==> config.mk <==
export PLATFORM = asap7
export DESIGN_NAME = hazard_scoreboard
export DESIGN_NICKNAME = d
export VERILOG_FILES = /design/src/rtl/hazard_scoreboard.sv
export SDC_FILE = /design/constraint.sdc
export NUM_CORES = 1
export LEC_CHECK = 0
export ABC_AREA = 1
export BUFFER_PORTS_ARGS = -buffer_cell BUFx2_ASAP7_75t_R
export CELL_PAD_IN_SITES_DETAIL_PLACEMENT = 1
export CELL_PAD_IN_SITES_GLOBAL_PLACEMENT = 1
export CORE_UTILIZATION = 46
export CORNER = TC
export DETAILED_ROUTE_END_ITERATION = 10
export PLACE_DENSITY = 0.92
export SLEW_MARGIN = 20
export SYNTH_ARGS = -nofsm -noshare
export SYNTH_HDL_FRONTEND = slang
export SYNTH_SLANG_ARGS = --single-unit
==> constraint.sdc <==
# times in ps, capacitances in fF
create_clock -name clock -period 385 [get_ports clock]
set_input_delay 19.25 -clock clock [delete_from_list [all_inputs] [get_ports clock]]
set_output_delay 19.25 -clock clock [all_outputs]
set_load 10 [all_outputs]
==> src/rtl/hazard_scoreboard.sv <==
// Hazard/forwarding scoreboard: tracks in-flight destinations from execute to writeback,
// stalls decode on unready operands, and emits registered bypass selects. Option macro: WB_BYPASS_EN.
module hazard_scoreboard #(
    parameter int ADDRW      = 5,
    parameter int DEPTH      = 3,
    parameter int READY_ALU  = 1,
    parameter int READY_LOAD = 2,
    parameter int SELW       = $clog2(DEPTH + 1),
    parameter int CNTW       = 16
) (
    input  logic             clock,
    input  logic             reset,
    input  logic             dec_valid,
    input  logic [ADDRW-1:0] dec_rs1,
    input  logic [ADDRW-1:0] dec_rs2,
    input  logic             dec_uses_rs1,
    input  logic             dec_uses_rs2,
    input  logic [ADDRW-1:0] dec_rd,
    input  logic             dec_writes_rd,
    input  logic             dec_is_load,
    input  logic             flush,
    output logic             stall,
    output logic [SELW-1:0]  fwd_sel_rs1,
    output logic [SELW-1:0]  fwd_sel_rs2,
    output logic [CNTW-1:0]  stall_cycles
);

    logic             r_valid   [DEPTH];
    logic [ADDRW-1:0] r_rd      [DEPTH];
    logic             r_is_load [DEPTH];
    logic [SELW-1:0]  r_sel_rs1;
    logic [SELW-1:0]  r_sel_rs2;
    logic [CNTW-1:0]  r_cnt;

    logic [ADDRW-1:0] w_src  [2];
    logic             w_uses [2];
    logic             w_haz  [2];
    logic [SELW-1:0]  w_sel  [2];
    logic             w_stall;
    logic             w_issue;

    assign w_src[0]  = dec_rs1;
    assign w_src[1]  = dec_rs2;
    assign w_uses[0] = dec_uses_rs1;
    assign w_uses[1] = dec_uses_rs2;

    genvar gi;
    generate
        for (gi = 0; gi < 2; gi++) begin : g_operand
            logic            w_haz_l;
            logic [SELW-1:0] w_sel_l;

            // Scan oldest to youngest so the youngest matching producer is the last one applied.
            always_comb begin
                w_haz_l = 1'b0;
                w_sel_l = '0;
                for (int k = DEPTH - 1; k >= 0; k--) begin
                    if (w_uses[gi] && r_valid[k] && (r_rd[k] == w_src[gi])) begin
                        if (k == DEPTH - 1) begin
`ifdef WB_BYPASS_EN
                            w_haz_l = 1'b0;
`else
                            w_haz_l = 1'b1;
`endif
                            w_sel_l = '0;
                        end else if (k + 1 >= (r_is_load[k] ? READY_LOAD : READY_ALU)) begin
                            w_haz_l = 1'b0;
                            w_sel_l = SELW'(k + 1);
                        end else begin
                            w_haz_l = 1'b1;
                            w_sel_l = '0;
                        end
                    end
                end
            end

            assign w_haz[gi] = w_haz_l;
            assign w_sel[gi] = w_sel_l;
        end
    endgenerate

    assign w_stall = !reset && dec_valid && !flush && (w_haz[0] || w_haz[1]);
    assign w_issue = dec_valid && !w_stall && !flush;

    always_ff @(posedge clock) begin
        if (reset) begin
            for (int k = 0; k < DEPTH; k++) begin
                r_valid[k]   <= 1'b0;
                r_rd[k]      <= '0;
                r_is_load[k] <= 1'b0;
            end
            r_sel_rs1 <= '0;
            r_sel_rs2 <= '0;
            r_cnt     <= '0;
        end else begin
            for (int k = DEPTH - 1; k > 0; k--) begin
                r_valid[k]   <= r_valid[k-1];
                r_rd[k]      <= r_rd[k-1];
                r_is_load[k] <= r_is_load[k-1];
            end
            // x0 writers and non-writers enter execute as bubbles.
            r_valid[0]   <= w_issue && dec_writes_rd && (dec_rd != '0);
            r_rd[0]      <= dec_rd;
            r_is_load[0] <= w_issue && dec_is_load;
            r_sel_rs1    <= w_issue ? w_sel[0] : '0;
            r_sel_rs2    <= w_issue ? w_sel[1] : '0;
            if (w_stall && (r_cnt != '1)) begin
                r_cnt <= r_cnt + 1'b1;
            end
        end
    end

    assign stall        = w_stall;
    assign fwd_sel_rs1  = r_sel_rs1;
    assign fwd_sel_rs2  = r_sel_rs2;
    assign stall_cycles = r_cnt;

endmodule
==> run_results.csv, run 1 <==
group,metric,value,unit
layout,antenna_cells,0,
synth,synth_comb_area_leader,"simple AND/OR/NAND/NOR gates",
layout,final_nets,349,
setup_path,arrival,317,ps
synth,synth-xor-area-share,0.178,
flow_run,cap_viol_max_count,0,
timing,post-route-min-period,337,ps
timing,fin_hold_ws,10.4,ps
synth,yosys.area_share.simple,0.303,
synth,ys_seq_area_frac,0.300,
drt,drc,0,
timing,relSlewSlack,0.620,
setup_path,rr_startpoint,"stall_cycles[0]",
drt,dr_total_vias,2297,
synth,synth_compound_area_frac,0.123,
clock_network,cts_sinks,39,
synth,synthAdderAreaFrac,0,
place,post-dp-hpwl,518,µm
power,ir_drop,1.46,mV
timing,tightestPinTransition,122,ps
power,leakagePower,37.0,nW
layout,drive_gt1_frac,0.419,
synth,yosysWarningCount,3,
setup_path,crit_type,"reg -> out",
global_routing,grt_pass1_vias,2318,
synth,postSynthAreaPerCell,0.145,µm²
setup_path,r2r_cells,8,
clock_network,postCtsResizedCells,0,
global_routing,grt_overflow,0,
setup_path,cp_cell_sequence,"XNOR2x2 > NOR2x1 > NAND3x2 > NOR2x2 > AOI21x1 > AOI21x1 > BUFx2",
setup_path,critPathSlowestCell,"DFFHQNx1",
timing,fmax,2.97,GHz
setup_path,crit_top_cell,"AOI21x1",
layout,instances_no_fill,393,
setup_path,end_kind,"output pin",
worst_hold_path,whs_endpoint,"r_valid[0][0]",
synth,mappedNetlistArea,37.9,µm²
place,pre_cts_ws,63.2,ps
die,initial_core_util,0.471,
die,core,80.4,µm²
drt,totalWireLength,659,µm
worst_hold_path,min_path_cells,4,
setup_path,worst_ep_required_time,366,ps
layout,multi_input_area,22.9,µm²
place,port-buffer-count,43,
outcome,status,"complete, no violations",
layout,syn2layout_area_growth,15.0,%
timing,fin_skew,5.67,ps
synth,syn-instance-count,261,
timing,finalSetupViolCount,0,
layout,seqCellArea,11.4,µm²
timing,finalCritPeriodShare,0.874,
synth,ys_seq_elements,39,
layout,post-route-util,0.542,
worst_hold_path,holdCritPathClass,"in -> reg",
die,dieHeight,11.1,µm
clock_network,cts_buffers,5,
die,rows,33,
timing,rsz0062_at_grt,"no",
setup_path,r2r_slack,53,ps
synth,synth_nets,284,
die,die_area,123,µm²
setup_path,critPathMaxFanout,5,
setup_path,start_kind,"flop",
synth,synth_cell_type_count,29,
clock_network,cts_tree,"built",
place,gp_congestion,0.540,
setup_path,r2r-end,"stall_cycles[7]",
place,placedCellCount,367,
global_routing,grt_use_total,0.0689,
clock_network,clockBufferDepth,2,
drt,drtIter0Drc,11,
worst_hold_path,worstHoldStart,"dec_writes_rd",
clock_network,worstSkewPairLatency,55,ps
setup_path,cpPeakStageDelay,71,ps
clock_network,clkSlewWorstSetupHoldPaths,35,ps
timing,final-hold-violation-count,0,
die,io_pins,44,
timing,final_max_slew_viol_count,0,
global_routing,grt_pass1_wl,1.08,mm
drt,dr.pass1.iters,2,
drt,vias_per_cell,5.84,
die,chipWidth,11.1,µm
power,power.density,5080,nW/µm²
clock_network,htree_num_levels,2,
clock_network,cts-root-buf,"BUFx2",
timing,finalSetupTns,0,ps
drt,postRouteAntennaNets,0,
layout,fillCellCount,539,
drt,wire_per_inst,1.68,µm
timing,worst_slack,48.5,ps
global_routing,grt_max_degree,28,
[cells in the mapped netlist (all sizes together)]
master,n,share of area
AND3,5,0.012
NOR3,3,0.020
AOI21,19,0.059
NOR2,38,0.092
AND5,1,0.0031
AND2,7,0.016
OR5,1,0.0031
BUF,8,0.052
OR3,1,0.0023
OAI21,19,0.059
OA21,1,0.0027
NAND2,14,0.034
DFFHQN,39,0.30
AND4,3,0.0081
XNOR2,20,0.085
XOR2,22,0.093
NAND3,25,0.11
INV,34,0.044
OA211,1,0.0031
[sequential cells by signal (all words and copies together) (netlist names)]
name          count
fwd_sel_rs1       2
r_is_load         1
stall_cycles     16
r_rd             15
fwd_sel_rs2       2
r_valid           3
[metrics by stage]
step	instance area, µm²	total power [mW]
floorplan	37.9	0.153
finish	43.6	0.221
CTS	43.2	0.222
global placement	41.5	0.158
global route	43.6	0.227
detailed placement	41.5	0.159
[metal layers]
metal	global-route usage	vias up	wire length (µm)
M5	0.0198	0	20
M6	0	0	0
M2	0.149	1243	268
M1	-	952	-
M4	0.0210	22	40
M7	0	-	0
M3	0.144	80	330
[critical path: cells and delay by family (launching register included)]
family / cells / cell delay, ps
compound gates: 2 / 40
xor+xnor: 1 / 43
buf+inv: 1 / 46
simple gates: 3 / 61
flops: 1 / 71
[final cells by class]
type	count	area share
Multi-Input combinational cell	180	0.525
Sequential cell	39	0.261
Timing Repair Buffer	66	0.116
Tap cell	66	0.0442
Inverter	34	0.0378
Clock buffer	8	0.0154
[where the power goes]
part / switching (mW) / total, mW / internal [mW]
sequential: 0.00244 / 0.123 / 0.121
clock: 0.0402 / 0.0653 / 0.0252
combinational: 0.0152 / 0.0329 / 0.0177
total: 0.0578 / 0.221 / 0.163
[logic make-up after synthesis]
logic type	Yosys count
AOI/OAI and AO/OA	40
xor gates and xnor gates	42
buffers and inverters	42
DFF	39
and+or+nand+nor	98
[placed cells by master, fill, tap and decap left out]
cell	Yosys	routed
OA211x2	1	1
XOR2x2	22	22
AND2x2	7	7
NOR2x1	35	35
AND4x1	3	3
INVx8	1	1
NOR3x2	2	2
OR5x1	1	1
NAND3x2	2	2
BUFx2	1	63
BUFx4f	0	2
NAND2x1	13	13
NOR2x2	3	3
OAI21x1	19	19
NAND3x1	23	23
AND3x1	5	5
BUFx6f	1	2
XNOR2x1	1	1
XNOR2x2	19	19
INVx1	29	29
INVx2	4	4
AND5x1	1	1
AOI21x1	19	19
NAND2x2	1	1
OA21x2	1	1
OR3x1	1	1
NOR3x1	1	1
BUFx3	0	7
DFFHQNx1	39	39
[worst max path at each step]
stage               startpoint  slack (ps)               end
2_1_floorplan  stall_cycles[0]          76  stall_cycles[10]
3_3_place_gp   stall_cycles[0]          72   stall_cycles[6]
6_report            r_rd[0][1]          48             stall
4_1_cts             r_rd[0][1]           9             stall
3_5_place_dp   stall_cycles[0]          63   stall_cycles[2]
5_1_grt             r_rd[0][1]          35             stall
[repair_timing]
action                                  4_1_cts  5_1_grt
endpoints found under the hold margin         7        0
hold buffers                                 14        0
endpoints found under the setup margin        0        1
setup buffers                                 0        4
(Power assumes the default switching activity.)
==> run 2, diff against run 1 <==
- CORE_ASPECT_RATIO: default -> 2
==> run 2 against run 1 <==
Compared with the run above: clock power increased by 59%; first-iteration DRC count is 64% higher; combinational power up 2%; total power up 18%; die area up 1.8%; register-to-register slack worse by 3 ps; non-clock buffer count decreased by 5; design area up 2.0%; worst setup slack got worse by 33 ps; clock skew decreased by 2.2 ps; global-route usage increased by 0.78 points; maximum frequency decreased by 9.0%.
==> run_results.csv, run 2 (same netlist as run 1, synthesis figures left out) <==
group,metric,value,unit
drt,drc,0,
layout,seqCellArea,11.4,µm²
setup_path,r2r_cells,8,
clock_network,cts-root-buf,"BUFx4",
worst_hold_path,whs_endpoint,"stall_cycles[11]",
flow_run,cap_viol_max_count,0,
die,dieHeight,14.8,µm
drt,totalWireLength,728,µm
die,core,80.9,µm²
drt,wire_per_inst,1.75,µm
drt,vias_per_cell,5.50,
layout,layout_common_cells,"BUFx2, DFFHQNx1, NOR2x1",
timing,post-route-min-period,370,ps
drt,drtIter0Drc,18,
timing,finalCritPeriodShare,0.961,
timing,fmax,2.70,GHz
clock_network,cts_tree,"built",
outcome,status,"complete, no violations",
setup_path,worst_ep_required_time,366,ps
timing,finalSetupTns,0,ps
power,ir_drop,1.68,mV
global_routing,grt_pass1_wl,1.18,mm
layout,antenna_cells,0,
clock_network,htree_num_levels,2,
global_routing,grt_max_degree,28,
setup_path,critPathSlowestCell,"DFFHQNx1",
setup_path,critPathTopFamily,"compound AO/OA/AOI/OAI gates",
setup_path,end_kind,"output pin",
drt,dr_total_vias,2290,
global_routing,grt_use_total,0.0768,
place,gp_congestion,0.531,
timing,fin_skew,3.49,ps
die,io_pins,44,
place,post-dp-hpwl,586,µm
die,initial_core_util,0.468,
layout,fillCellCount,568,
layout,final_nets,344,
setup_path,cpPeakStageDelay,67,ps
drt,wl_m3,455,µm
clock_network,clockBufferDepth,2,
drt,wl_m4,37,µm
die,chipWidth,8.42,µm
timing,finalSetupViolCount,0,
die,rows,47,
clock_network,postCtsResizedCells,0,
layout,syn2layout_area_growth,17.3,%
timing,tightestPinTransition,122,ps
setup_path,arrival,351,ps
setup_path,r2r_slack,50,ps
drt,wl_m2,210,µm
drt,top_layer_used,"M5",
clock_network,worstSkewPairLatency,57,ps
power,p_total,0.261,mW
setup_path,critPathBufInv,2,
setup_path,cp_cell_sequence,"XNOR2x2 > NOR2x1 > INVx1 > NOR3x1 > AOI21x1 > AOI21x1 > BUFx2",
power,power.density,5880,nW/µm²
layout,largest_reg_flops,16,
layout,drive_gt1_frac,0.410,
worst_hold_path,min_path_cells,4,
setup_path,crit_top_cell,"AOI21x1",
clock_network,cts_sinks,39,
setup_path,crit_type,"reg -> out",
timing,relSlewSlack,0.618,
layout,multi_input_area,22.9,µm²
place,port-buffer-count,43,
power,leakagePower,36.8,nW
global_routing,grt_overflow,0,
setup_path,rr_startpoint,"stall_cycles[0]",
drt,dr.pass1.iters,2,
clock_network,clkSlewWorstSetupHoldPaths,25,ps
setup_path,start_kind,"flop",
layout,layout_commonest_cell,"BUFx2",
global_routing,grt_pass1_vias,2541,
setup_path,critPathMaxFanout,8,
worst_hold_path,holdCritPathClass,"in -> reg",
timing,final-hold-violation-count,0,
die,die_area,125,µm²
timing,final_max_slew_viol_count,0,
worst_hold_path,worstHoldStart,"reset",
drt,postRouteAntennaNets,0,
setup_path,r2r-end,"stall_cycles[6]",
clock_network,cts_buffers,5,
timing,rsz0062_at_grt,"no",
[run 2: changes by cell type in the layout (fill, tap and decap cells not counted), sizes merged]
cell / delta
BUF: -5
[run 2: area by class of cell]
cell class / instances / share of cell area
timing repair buffer: 61 / 0.103
multi-input combinational: 180 / 0.515
tap: 94 / 0.0617
clock buffer: 8 / 0.0276
inverter: 34 / 0.0371
sequential: 39 / 0.256
[run 2: per-layer routing]
metal  up-vias  track usage
M1         943            -
M2        1254        0.115
M3          65        0.196
M4          28       0.0246
M5           0       0.0263
M6           0            0
M7           -            0
[run 2: report_power, final]
part / total [mW] / internal, mW / switching (mW) / leakage, nW
logic: 0.0334 / 0.0177 / 0.0157 / 26.5
clock network: 0.104 / 0.0626 / 0.0415 / 1.69
registers: 0.123 / 0.121 / 0.00250 / 8.62
total: 0.261 / 0.201 / 0.0597 / 36.8
[run 2: per-stage QoR]
step	std cells	utilization	worst slack, ps	instance area, µm²	hold WS, ps
6_report	416	0.549	15.1	44.4	4.40
5_1_grt	416	0.549	3.30	44.4	5.45
4_1_cts	415	0.549	14.9	44.4	0.409
3_5_place_dp	394	0.522	51.8	42.2	40.6
3_3_place_gp	394	0.522	53.7	42.2	40.0
2_1_floorplan	261	-	76.2	37.9	21.8
[run 2: worst register-to-register path: cells and delay by family, from the launching register on]
family                 cells  stage delay [ps]
AOI/OAI and AO/OA          1               14
buffers and inverters      1               34
DFF                        1               82
and+or+nand+nor            6              190
[run 2: worst max-delay path by stage]
| stage | depth (start not counted) | slack, ps | start | end |
|---|---|---|---|---|
| 6_report | 7 | 15 | r_rd[0][1] | stall |
| 5_1_grt | 7 | 3 | r_rd[0][2] | stall |
| 4_1_cts | 7 | 15 | r_rd[0][2] | stall |
| 3_5_place_dp | 8 | 52 | stall_cycles[0] | stall_cycles[7] |
| 3_3_place_gp | 8 | 54 | stall_cycles[0] | stall_cycles[7] |
| 2_1_floorplan | 9 | 76 | stall_cycles[0] | stall_cycles[10] |
[run 2: timing repair]
| item | CTS | global route |
|---|---|---|
| setup buffers | 0 | 0 |
| hold endpoints to repair | 7 | 1 |
| hold buffers | 13 | 1 |
